<file path="config.mk">
export PLATFORM = ihp-sg13g2
export DESIGN_NAME = ram3_write_arbiter
export DESIGN_NICKNAME = d
export VERILOG_FILES = /design/src/rtl/ram3_write_arbiter.sv
export SDC_FILE = /design/constraint.sdc
export NUM_CORES = 1
export LEC_CHECK = 0
export BUFFER_PORTS_ARGS = -buffer_cell sg13g2_buf_2
export CAP_MARGIN = 10
export CORE_MARGIN = 22
export CORE_UTILIZATION = 45
export CTS_BUF_LIST = sg13g2_buf_4 sg13g2_buf_8 sg13g2_buf_16
export CTS_CLUSTER_DIAMETER = 100
export DETAILED_ROUTE_END_ITERATION = 7
export PLACE_DENSITY = 0.77
export SLEW_MARGIN = 25
export SYNTH_ARGS = -nofsm -noshare
export SYNTH_HDL_FRONTEND = slang
export SYNTH_SLANG_ARGS = --single-unit
</file>
<file path="constraint.sdc">
create_clock -name clk -period 1.6 [get_ports clk]
set_input_delay 0.16 -clock clk [delete_from_list [all_inputs] [get_ports clk]]
set_output_delay 0.16 -clock clk [all_outputs]
set_load 0.1 [all_outputs]
</file>
<file path="src/rtl/ram3_write_arbiter.sv">
// Write-port sequencer for the 3R/1W register file: initialises every word after
// reset or clear, then shares the single write port among clients by round-robin.
module ram3_write_arbiter #(
  parameter int                Width        = 8,
  parameter int                AddressWidth = 4,
  parameter int                Requesters   = 4,
  parameter logic [Width-1:0]  InitValue    = {Width{1'b0}},
  localparam int               IdW          = $clog2(Requesters)
) (
  input  logic                             clk,
  input  logic                             rst,
  input  logic                             clear,
  input  logic [Requesters-1:0]            req_valid,
  input  logic [Requesters*AddressWidth-1:0] req_addr,
  input  logic [Requesters*Width-1:0]      req_data,
  output logic [Requesters-1:0]            req_ready,
  output logic                             we,
  output logic [AddressWidth-1:0]          waddr,
  output logic [Width-1:0]                 D,
  output logic                             busy,
  output logic [IdW-1:0]                   grant_id
);

  // Handshake: a client's write is accepted in the cycle where req_valid[i] &
  // req_ready[i] are both high; ready is never high in INIT, under rst, or with clear.

  typedef enum logic {INIT = 1'b0, RUN = 1'b1} state_t;

  state_t                  state;
  logic [AddressWidth-1:0] cnt;
  logic [IdW-1:0]          ptr;
  logic                    found;
  logic [IdW-1:0]          gid;
  logic                    accept;

  // First valid client at or after the pointer, wrapping around.
  always_comb begin
    found = 1'b0;
    gid   = '0;
    for (int k = 0; k < Requesters; k++) begin
      if (!found && req_valid[(int'(ptr) + k) % Requesters]) begin
        found = 1'b1;
        gid   = IdW'((int'(ptr) + k) % Requesters);
      end
    end
  end

  assign accept   = (state == RUN) && !clear && !rst && found;
  assign busy     = (state == INIT) || rst;
  assign grant_id = gid;

  always_comb begin
    req_ready = '0;
    if (accept) req_ready[gid] = 1'b1;
  end

  always_ff @(posedge clk) begin
    if (rst) begin
      state <= INIT;
      cnt   <= '0;
      ptr   <= '0;
      we    <= 1'b0;
      waddr <= '0;
      D     <= '0;
    end else begin
      case (state)
        INIT: begin
          we    <= 1'b1;
          waddr <= cnt;
          D     <= InitValue;
          if (cnt == {AddressWidth{1'b1}}) begin
            cnt   <= '0;
            state <= RUN;
          end else begin
            cnt <= cnt + 1'b1;
          end
        end
        RUN: begin
          if (clear) begin
            we    <= 1'b0;
            cnt   <= '0;
            state <= INIT;
          end else if (accept) begin
            we    <= 1'b1;
            waddr <= req_addr[int'(gid)*AddressWidth +: AddressWidth];
            D     <= req_data[int'(gid)*Width +: Width];
            ptr   <= (gid == IdW'(Requesters - 1)) ? '0 : gid + 1'b1;
          end else begin
            we <= 1'b0;
          end
        end
        default: begin
          we    <= 1'b0;
          state <= INIT;
        end
      endcase
    end
  end

endmodule

</file>
<file path="ihp-sg13g2_excerpts/config.mk">
# Excerpt of ihp-sg13g2/config.mk
# A value set with ?= is a default, which the design's own settings replace.
export DONT_USE_CELLS += \
sg13g2_lgcp_1 \
sg13g2_sighold \
sg13g2_slgcp_1 \
sg13g2_dfrbp_2
export IO_PLACER_V ?= Metal2
export IO_PLACER_H ?= Metal3
export MIN_ROUTING_LAYER    ?= Metal2
export MAX_ROUTING_LAYER    ?= Metal5
</file>
<file path="ihp-sg13g2_excerpts/tech.lef">
# Excerpt of ihp-sg13g2/lef/sg13g2_tech.lef
LAYER Metal2
  TYPE ROUTING ;
  DIRECTION VERTICAL ;
  PITCH 0.48 ;
  WIDTH 0.20 ;
END Metal2
LAYER Metal3
  TYPE ROUTING ;
  DIRECTION HORIZONTAL ;
  PITCH 0.42 ;
  WIDTH 0.20 ;
END Metal3
LAYER Metal4
  TYPE ROUTING ;
  DIRECTION VERTICAL ;
  PITCH 0.48 ;
  WIDTH 0.20 ;
END Metal4
LAYER Metal5
  TYPE ROUTING ;
  DIRECTION HORIZONTAL ;
  PITCH 0.42 ;
  WIDTH 0.20 ;
END Metal5
# Excerpt of ihp-sg13g2/lef/sg13g2_stdcell.lef
SITE CoreSite
  CLASS CORE ;
  SIZE 0.48 BY 3.78 ;
END CoreSite
</file>
<file path="ihp-sg13g2_excerpts/setRC.tcl">
# Excerpt of ihp-sg13g2/setRC.tcl
# kohm/um and pF/um, for estimates until the routed wires are extracted.
set_layer_rc -layer Metal2 -resistance 2.53519E-03 -capacitance 1.69121E-04
set_layer_rc -layer Metal3 -resistance 1.54329E-03 -capacitance 1.82832E-04
set_layer_rc -layer Metal4 -resistance 6.31424E-04 -capacitance 1.66454E-04
set_layer_rc -layer Metal5 -resistance 6.84051E-04 -capacitance 8.57431E-05
set_wire_rc -signal -resistance 2.07259E-03 -capacitance 1.73072E-04
set_wire_rc -clock -resistance 2.48603E-03 -capacitance 1.44812E-04
</file>
<file path="ihp-sg13g2_excerpts/cells.lib">
/* Parts of the Liberty data used for synthesis and timing (excerpt, values as in the source). It
   holds, for a selection of cell families, the type with the most instances after synthesis. Some
   cells of the worst setup path after layout are included. Some of that path's arcs have their
   delay table, with only the index points near the path's slews and loads. Of an arc's conditions,
   only those that set its delay on the path are kept. The other tables are samples, cut to their
   first index points. Other cells, attributes and tables are omitted. */
/* ihp-sg13g2/lib/sg13g2_stdcell_typ_1p20V_25C.lib */
library (sg13g2_stdcell_typ_1p20V_25C) {
  delay_model : table_lookup;
  capacitive_load_unit (1,pf);
  leakage_power_unit : "1pW";
  time_unit : "1ns";
  voltage_unit : "1V";
  nom_temperature : 25;
  nom_voltage : 1.2;
  operating_conditions (sg13g2_stdcell_typ_1p20V_25C) {
    process : 1;
    temperature : 25;
    voltage : 1.2;
  }
  power_lut_template (POWER_7x7ds1) {
    variable_1 : input_transition_time;
    variable_2 : total_output_net_capacitance;
  }
  lu_table_template (TIMING_DELAY_7x7ds1) {
    variable_1 : input_net_transition;
    variable_2 : total_output_net_capacitance;
  }
  power_lut_template (passive_POWER_7x1ds1) {
    variable_1 : input_transition_time;
  }
  cell (sg13g2_a21oi_1) {
    area : 9.072;
    cell_leakage_power : 114.477;
    pin (Y) {
      direction : "output";
      function : "!((A1*A2)+B1)";
      max_capacitance : 0.3;
    }
    pin (A1) {
      direction : "input";
      capacitance : 0.00301392;
      rise_capacitance : 0.00298592;
      fall_capacitance : 0.00304192;
    }
    pin (A2) {
      direction : "input";
      capacitance : 0.00304949;
      rise_capacitance : 0.00309582;
      fall_capacitance : 0.00300316;
    }
    pin (B1) {
      direction : "input";
      capacitance : 0.00287829;
      rise_capacitance : 0.0029488;
      fall_capacitance : 0.00280779;
    }
  }
  cell (sg13g2_a221oi_1) {
    area : 14.5152;
    pin (Y) {
      direction : "output";
      function : "!((A1*A2)+(B1*B2)+C1)";
      max_capacitance : 0.3;
      timing () {
        related_pin : "A2";
        timing_sense : negative_unate;
        timing_type : combinational;
        when : "(A1 * B1 * !B2 * !C1)";
        cell_rise (TIMING_DELAY_7x7ds1) {
          index_1 ("0.0186, 0.0966");
          index_2 ("0.001, 0.0234, 0.039");
          values ( \
            "0.118621, 0.318279, 0.455509", \
            "0.148888, 0.349803, 0.48724" \
          );
        }
      }
    }
    pin (A1) {
      direction : "input";
      capacitance : 0.00296655;
      rise_capacitance : 0.00294125;
      fall_capacitance : 0.00299185;
    }
    pin (A2) {
      direction : "input";
      capacitance : 0.00300247;
      rise_capacitance : 0.00305076;
      fall_capacitance : 0.00295419;
    }
    pin (B1) {
      direction : "input";
      capacitance : 0.00292453;
      rise_capacitance : 0.00291621;
      fall_capacitance : 0.00293285;
    }
    pin (B2) {
      direction : "input";
      capacitance : 0.00302059;
      rise_capacitance : 0.00308525;
      fall_capacitance : 0.00295594;
    }
    pin (C1) {
      direction : "input";
      capacitance : 0.0028559;
      rise_capacitance : 0.00293337;
      fall_capacitance : 0.00277843;
    }
  }
  cell (sg13g2_buf_2) {
    area : 9.072;
    pin (X) {
      direction : "output";
      function : "A";
      max_capacitance : 0.6;
      timing () {
        related_pin : "A";
        timing_sense : positive_unate;
        timing_type : combinational;
        cell_rise (TIMING_DELAY_7x7ds1) {
          index_1 ("0.0966, 0.174, 0.3294");
          index_2 ("0.078, 0.1296");
          values ( \
            "0.20844, 0.280341", \
            "0.234213, 0.306203", \
            "0.272788, 0.344359" \
          );
        }
      }
    }
    pin (A) {
      direction : "input";
      capacitance : 0.00261926;
      rise_capacitance : 0.002663;
      fall_capacitance : 0.00257552;
    }
  }
  cell (sg13g2_dfrbpq_1) {
    area : 48.9888;
    cell_leakage_power : 510.516;
    pin (Q) {
      direction : "output";
      function : "IQ";
      max_capacitance : 0.3;
      timing () {
        related_pin : "CLK";
        timing_sense : non_unate;
        timing_type : rising_edge;
        cell_rise (TIMING_DELAY_7x7ds1) {
          index_1 ("0.0186, 0.0966, 0.174");
          index_2 ("0.001, 0.0234");
          values ( \
            "0.156312, 0.221556", \
            "0.193883, 0.259702", \
            "0.219552, 0.28525" \
          );
        }
      }
    }
    pin (CLK) {
      direction : "input";
      capacitance : 0.00276968;
      rise_capacitance : 0.00296935;
      fall_capacitance : 0.00253673;
      internal_power () {
        rise_power (passive_POWER_7x1ds1) {
          index_1 ("0.0186, 0.0966, 0.174");
          values ( \
            "0.0110468, 0.0106605, 0.0106869" \
          );
        }
      }
    }
    pin (D) {
      direction : "input";
      capacitance : 0.00141962;
      rise_capacitance : 0.00140953;
      fall_capacitance : 0.00142972;
    }
    pin (RESET_B) {
      direction : "input";
      capacitance : 0.00508666;
      rise_capacitance : 0.00509659;
      fall_capacitance : 0.00507838;
    }
    ff (IQ,IQN) {
      clear : "RESET_B'";
      clocked_on : "CLK";
      next_state : "D";
    }
  }
  cell (sg13g2_mux2_1) {
    area : 18.144;
    cell_leakage_power : 246.339;
    pin (X) {
      direction : "output";
      function : "(!S*A0)+(S*A1)";
      max_capacitance : 0.3;
      timing () {
        related_pin : "S";
        timing_sense : negative_unate;
        timing_type : combinational;
        when : "(A0 * !A1)";
        cell_fall (TIMING_DELAY_7x7ds1) {
          index_1 ("0.0186, 0.0966, 0.174");
          index_2 ("0.001, 0.0234, 0.039");
          values ( \
            "0.138607, 0.204684, 0.240811", \
            "0.171992, 0.237997, 0.274246", \
            "0.193266, 0.259153, 0.295551" \
          );
        }
      }
      internal_power () {
        related_pin : "S";
        rise_power (POWER_7x7ds1) {
          index_1 ("0.0186, 0.0966");
          index_2 ("0.001, 0.0234");
          values ( \
            "0.00907677, 0.00945737", \
            "0.00898543, 0.00934673" \
          );
        }
      }
    }
    pin (A0) {
      direction : "input";
      capacitance : 0.00278055;
      rise_capacitance : 0.00282301;
      fall_capacitance : 0.00273808;
    }
    pin (A1) {
      direction : "input";
      capacitance : 0.00288461;
      rise_capacitance : 0.0029269;
      fall_capacitance : 0.00284232;
    }
    pin (S) {
      direction : "input";
      capacitance : 0.00505031;
      rise_capacitance : 0.00509659;
      fall_capacitance : 0.00500403;
    }
  }
  cell (sg13g2_nand2_1) {
    area : 7.2576;
    cell_leakage_power : 81.2456;
    pin (Y) {
      direction : "output";
      function : "!(A*B)";
      max_capacitance : 0.3;
    }
    pin (A) {
      direction : "input";
      capacitance : 0.00288593;
      rise_capacitance : 0.00292764;
      fall_capacitance : 0.00284422;
    }
    pin (B) {
      direction : "input";
      capacitance : 0.00297812;
      rise_capacitance : 0.00309603;
      fall_capacitance : 0.0028602;
    }
  }
  cell (sg13g2_nor2_1) {
    area : 7.2576;
    cell_leakage_power : 82.9235;
    pin (Y) {
      direction : "output";
      function : "!(A+B)";
      max_capacitance : 0.3;
    }
    pin (A) {
      direction : "input";
      capacitance : 0.00304068;
      rise_capacitance : 0.00301218;
      fall_capacitance : 0.00306918;
    }
    pin (B) {
      direction : "input";
      capacitance : 0.00291906;
      rise_capacitance : 0.00299277;
      fall_capacitance : 0.00284534;
    }
  }
}
</file>
## Word level (Yosys, flattened, before mapping)

Index checks and enable logic that the tools add are counted.

| cells by class | value |
|---|---|
| add/subtract/negate cells | 5 |
| multiply operators | 0 |
| div/mod/pow operators | 0 |
| $lt $le $gt $ge | 6 |
| eq/ne operators | 5 |
| shift operators | 2 |
| mux-type cells | 38 |
| bitwise operators | 5 |
| reduce and logical (&&, ||, !) cells | 18 |

Operator list:

| cell | count |
|---|---|
| 32-bit by 6-bit variable part select with 8-bit output | 1 |
| 4-bit two-way mux | 5 |
| 1-bit two-way mux | 16 |
| 8-bit two-way mux | 2 |
| 4-bit case mux with 2 select lines | 2 |
| 8-bit case mux with 2 select lines | 1 |
| 16-bit by 5-bit variable part select with 4-bit output | 1 |
| 3-bit by 4-bit < comparator with 1-bit output (second input constant) | 3 |
| 2-bit two-way mux | 5 |
| 1-bit binary-select mux with 2-bit select | 4 |
| 1-bit logical AND | 7 |
| 2-bit by 3-bit < comparator with 1-bit output (second input constant) | 2 |
| 2-bit OR reduction | 3 |
| 1-bit logical NOT | 5 |
| 2-bit by 1-bit adder with 2-bit output (second input constant) | 2 |
| 2-bit adder (second input constant) | 2 |
| 4-bit by 1-bit adder with 4-bit output (second input constant) | 1 |
| 4-bit == test (second input constant) | 1 |
| 2-bit inequality test (second input constant) | 2 |
| 1-bit case mux with 2 select lines | 2 |
| 1-bit AND (first input constant) | 3 |
| 3-bit AND reduction | 1 |
| 1-bit demux with 2-bit select | 1 |
| 2-bit == test (second input constant) | 1 |
| other kinds (5) | 6 |

| storage, ports and cells | value |
|---|---|
| register bits | 20 |
| latch bits | 0 |
| RAM bits | 0 |
| bits in read-only memories | 0 |
| input bits | 55 |
| output and inout port bits | 20 |
| word-level logic and storage cells | 85 |
| memories kept | 0 |

## Longest topological paths before layout

| depth | value |
|---|---|
| depth after elaboration | 19 |
| depth in mapped cells | 8 |
| mapped depth without buffers | 6 |

## Worst setup path before layout

OpenSTA, ideal clock, no wires.

| path | value |
|---|---|
| kind | input -> output |
| start | input rst |
| end | output req_ready[0] |
| data arrival time | 1.740 ns |
| setup slack | -0.300 ns |
| stages | 5 |
| buffers on the path | 1 |
| cell sequence | nand2b_1 > nor2_1 > nor2b_1 > buf_2 > nor2b_1 |

| between the ends | value |
|---|---|
| word-level cells in the longest chain between the ends | 4 |

Ends and longest elaborated chain:

| element | line | source |
|---|---|---|
| start, declared | 11 | `input logic rst,` |
| 1-bit logical NOT | 48 | `assign accept = (state == RUN) && !clear && !rst && found;` |
| 1-bit logical AND (2 in series) | 48 |  |
| 4-bit two-way mux | 54 | `if (accept) req_ready[gid] = 1'b1;` |
| end, declared | 16 | `output logic [Requesters-1:0] req_ready,` |

Every way passes these cells.

## Worst setup path in the final report

| path | value |
|---|---|
| start | register ptr[1] |
| end | output grant_id[0] |

| between the ends | value |
|---|---|
| word-level cells in the longest chain between the ends | 12 |
| elaborated cells on any way between the ends | 27 |
| classes of those cells | 3 x add/sub; 18 x mux; 6 x reduce/logical |

Ends and longest elaborated chain:

| element | line | source |
|---|---|---|
| start, declared | 31 | `logic [IdW-1:0] ptr;` |
| start signal, assigned | 87 | `ptr <= (gid == IdW'(Requesters - 1)) ? '0 : gid + 1'b1;` |
| 2-bit by 1-bit adder with 2-bit output or 1-bit binary-select mux with 2-bit select (tied branches) | 41 | `if (!found && req_valid[(int'(ptr) + k) % Requesters]) begin` |
| 1-bit binary-select mux with 2-bit select or 1-bit two-way mux (tied branches) | 41 |  |
| 1-bit two-way mux (not written as such) | 41 |  |
| 1-bit two-way mux (not written as such) or 1-bit logical NOT (tied branches) | 41 |  |
| 1-bit logical AND | 41 |  |
| 1-bit two-way mux | 41 |  |
| 1-bit logical NOT | 41 |  |
| 1-bit logical AND | 41 |  |
| 1-bit two-way mux | 41 |  |
| 1-bit logical NOT | 41 |  |
| 1-bit logical AND | 41 |  |
| 2-bit two-way mux * | 41 |  |
| end, declared | 21 | `output logic [IdW-1:0] grant_id` |

Mark *: on every way between the ends. The rest lies on a longest branch, timed or not. The select of a mux whose other input is x is not followed.

## Cells and area after synthesis, for the excerpt's cell types

Cells by type:

| library cell | count | area of all instances (sq um) |
|---|---|---|
| mux2_1 | 21 | 381.0 |
| nand2_1 | 21 | 152.4 |
| dfrbpq_1 | 20 | 979.8 |
| a21oi_1 | 11 | 99.8 |
| nor2_1 | 9 | 65.3 |
| a221oi_1 | 3 | 43.5 |
| buf_2 | 1 | 9.1 |
| types not in the excerpt (25) | 61 | 725.4 |
| total | 147 | 2456.3 |

## Cell delays on the worst setup path of the routed design

Extracted parasitics: loads include the wires, and delays are computed at the effective capacitance, not at the whole load.

| launch | value |
|---|---|
| kind | register -> output |
| launch clock arrival | 0.1864 ns |

Arc by arc:

| library cell | timing arc | edge in and out | input wire delay (ns) | input slew (ns) | output load (pF) | arc delay (ns) |
|---|---|---|---|---|---|---|
| dfrbpq_1 | CLK->Q | rise->rise | 0.0000 | 0.0413 | 0.0174 | 0.2152 |
| mux2_1 | S->X | rise->fall | 0.0001 | 0.0787 | 0.0041 | 0.1734 |
| a221oi_1 | A2->Y | fall->rise | 0.0000 | 0.0379 | 0.0120 | 0.2239 |
| buf_1 | A->X | rise->rise | 0.0001 | 0.2094 | 0.0383 | 0.2193 |
| buf_2 | A->X | rise->rise | 0.0005 | 0.1619 | 0.1061 | 0.2680 |

| end of the path | value |
|---|---|
| data arrival time | 1.2888 ns |
| data required time | 1.4400 ns |
| setup slack | 0.1512 ns |

==> summary.json <==
{
  "run_status": "complete, no violations",
  "combPwrFrac_pct": 15.6,
  "n_antenna_cell": 0,
  "synth_xor_area_share_pct": 0.5909,
  "timing.fmax_mhz": 690.2,
  "grt-ovfl-total": 0,
  "synth_warnings": 1,
  "hp-class": "primary input to flop",
  "synth_top_cells_by_area": "sg13g2_dfrbpq_1 40%, sg13g2_mux2_1 16%, sg13g2_nand2_1 6.2%",
  "post_cts.repair.setup_buffers": 0,
  "leakage_nw": 137.2,
  "gpl.final_weighted_congestion": 0.5150,
  "syn_area_mm2": 0.002457,
  "htree_levels": 2,
  "critPathMaxFanout": 6,
  "clock-skew-final_ns": 0.007183,
  "number_of_nets_at_the_end_of_the_flow": 306,
  "timing_hold_violations_final": 0,
  "area_added_between_synthesis_and_finish_pct": 41.65,
  "worst_hold_path.num_cells": 2,
  "clock-sinks": 20,
  "vias": 1277,
  "synth-seq-cells": 20,
  "seq_power_share_pct": 63.5,
  "timing.final.crit_period_ns": 1.449,
  "worstPathArrival_ns": 1.29,
  "antenna_left": 0,
  "die_width_um": 117.9,
  "mostFrequentLayoutCell": "sg13g2_buf_2",
  "netlist.top_cell.by_area": "sg13g2_dfrbpq_1",
  "number_of_global_route_vias_before_repair": 1351,
  "cts_buffer_depth": 2,
  "synth.top_cell.area_share_pct": 39.89,
  "die_height_um": 117.9,
  "syn_inst": 147,
  "utilization_pct": 65.98,
  "timing.max_cap.violations": 0,
  "avgRoutedWirePerCell_um": 24.24,
  "cts_resized": 0,
  "timing.critical_path.slowest_stage_cell": "sg13g2_buf_2",
  "timing.critical_path.to_type": "output port",
  "worst_slew_pin_slew_ns": 0.2683,
  "switchingPower_w": 0.0001969,
  "avgSynthCellArea_um2": 16.71,
  "synth.mux.area_fraction_pct": 18.61,
  "layout-drive-gt1-share_pct": 36.14,
  "floorplan.tapcells": 0,
  "critical-path-max-stage-delay_ns": 0.27,
  "vdd_drop_max_mv": 2.334,
  "floorplan.rows": 19,
  "io-pin-count": 75,
  "compound_cell_area_share_of_the_yosys_netlist_pct": 13.72,
  "pwr_density_cell_mw_per_mm2": 311.7,
  "drc_errors": 0,
  "critical_path.cell_chain": "mux2_1 -> a221oi_1 -> buf_1 -> buf_2",
  "max_slew_margin_pct": 89.30,
  "clk_root_buffer_cell": "sg13g2_buf_4",
  "required_time_of_the_critical_path_ns": 1.44,
  "post_cts_hold_buffer_count": 0,
  "synth_cell_types": 32,
  "drv_fanout": 0,
  "worstSetupPathType": "flop to output port",
  "clkLatencyLatePin_ns": 0.19,
  "drt-initial-drc-count": 86,
  "die_area_mm2": 0.01390,
  "numPortBuffers": 74,
  "numCtsBuffers": 5,
  "sw_frac_of_total_pct": 18.15,
  "cp_top_family": "buffers and inverters",
  "crit_buf_inv": 2,
  "cp_num_cells": 4,
  "dp_hpwl_mm": 5.316,
  "fin_tns_setup_ns": 0,
  "wirelength_mm": 6.037,
  "internal_power_w": 0.0008878,
  "gr-usage-all-layers_pct": 6.263,
  "drtPass1Iterations": 4,
  "start_util_pct": 46.58,
  "synth_seq_area_share_pct": 39.89,
  "final_cell_mix": "71 x sg13g2_buf_2, 21 x sg13g2_mux2_1, 21 x sg13g2_nand2_1, 20 x sg13g2_dfrbpq_1, 20 x sg13g2_tiehi",
  "fin_crit_sh_pct": 90.55,
  "synth_comb_area_leader": "simple AND/OR/NAND/NOR gates",
  "routed_via_density": 5.129,
  "antenna_violations_before_repair": 0,
  "power_frac_clock_pct": 20.9,
  "final_max_slew_viol_count": 0,
  "start_kind": "flop",
  "grt_start_max_net_pins": 9,
  "design.core.area_mm2": 0.005274,
  "reg2regPathDepth": 6,
  "setup_repair_after_global_routing_missed_its_margin": "false",
  "wire_length_of_the_first_global_routing_pass_mm": 9.259,
  "path_clk_slew_ns": 0.04,
  "finalSetupViolCount": 0,
  "synth_simple_gate_area_share_pct": 20.39,
  "tritoncts": "done"
}
area by class of cell:
type                    instances  area [um2]
clock buffers                   5       72.58
fillers                       276        1794
inverters                       5       27.22
multi-input cells             113        1317
flip-flops and latches         20       979.8
tie cells                      20       145.2
repair buffers                 86       938.0
routing by layer:
metal   global-route usage (%)  wire length [um]  part of all wire (%)
Metal2                   19.41              4182                    69
Metal3                   7.284              1805                    30
Metal4                       0                49                  0.81
Metal5                       0                 0                     0
sequential cells by signal, summed over array words and instances, names as in the netlist:
name	count
D	8
cnt	4
waddr	4
ptr	2
state	1
we	1
per-stage QoR:
step	power [W]	setup WS [ns]	cell area (um2)	instances	hold WS, ns
2_1_floorplan	0.0008047	-0.02713	2602	166	0.2420
3_3_place_gp	0.0008634	0.2436	3407	244	0.2698
6_report	0.001085	0.1512	3480	249	0.1312
5_1_grt	0.001128	0.02038	3480	249	0.1200
4_1_cts	0.001094	0.1487	3480	249	0.1235
3_5_place_dp	0.0008655	0.2464	3407	244	0.2747
cell usage after synthesis (all sizes together):
| cell | n |
|---|---|
| mux2 | 21 |
| nand2 | 21 |
| dfrbpq | 20 |
| a21oi | 12 |
| a22oi | 10 |
| nor2 | 10 |
| buf | 8 |
| and2 | 7 |
| nor2b | 7 |
| inv | 5 |
| o21ai | 5 |
| a221oi | 3 |
| nor3 | 3 |
| a21o | 2 |
| mux4 | 2 |
| nand2b | 2 |
| or2 | 2 |
| and3 | 1 |
| nand3 | 1 |
| nand3b | 1 |
| nor4 | 1 |
| or3 | 1 |
| tiehi | 1 |
| xor2 | 1 |
logic make-up after synthesis:
| group | after synthesis |
|---|---|
| flops | 20 |
| buf+inv | 13 |
| simple gates | 57 |
| xor+xnor | 1 |
| compound gates | 32 |
| mux | 23 |
| other cells | 1 |
power groups by stage:
stage	Clock (W)	Combinational, W	Sequential (W)
2_1_floorplan	0	0.0000930	0.000712
3_3_place_gp	0	0.000167	0.000697
3_5_place_dp	0	0.000169	0.000697
4_1_cts	0.000236	0.000169	0.000688
5_1_grt	0.000258	0.000181	0.000689
6_report	0.000226	0.000170	0.000689
final timing paths:
path                            startpoint          end  slack (ns)
worst max register to register      ptr[1]     waddr[1]        0.26
worst max-delay path                ptr[1]  grant_id[0]        0.15
worst min-delay path                   rst       ptr[0]        0.13
worst min register to register        D[4]         D[4]        0.28
No activity file was read; power rests on OpenSTA's default activity.
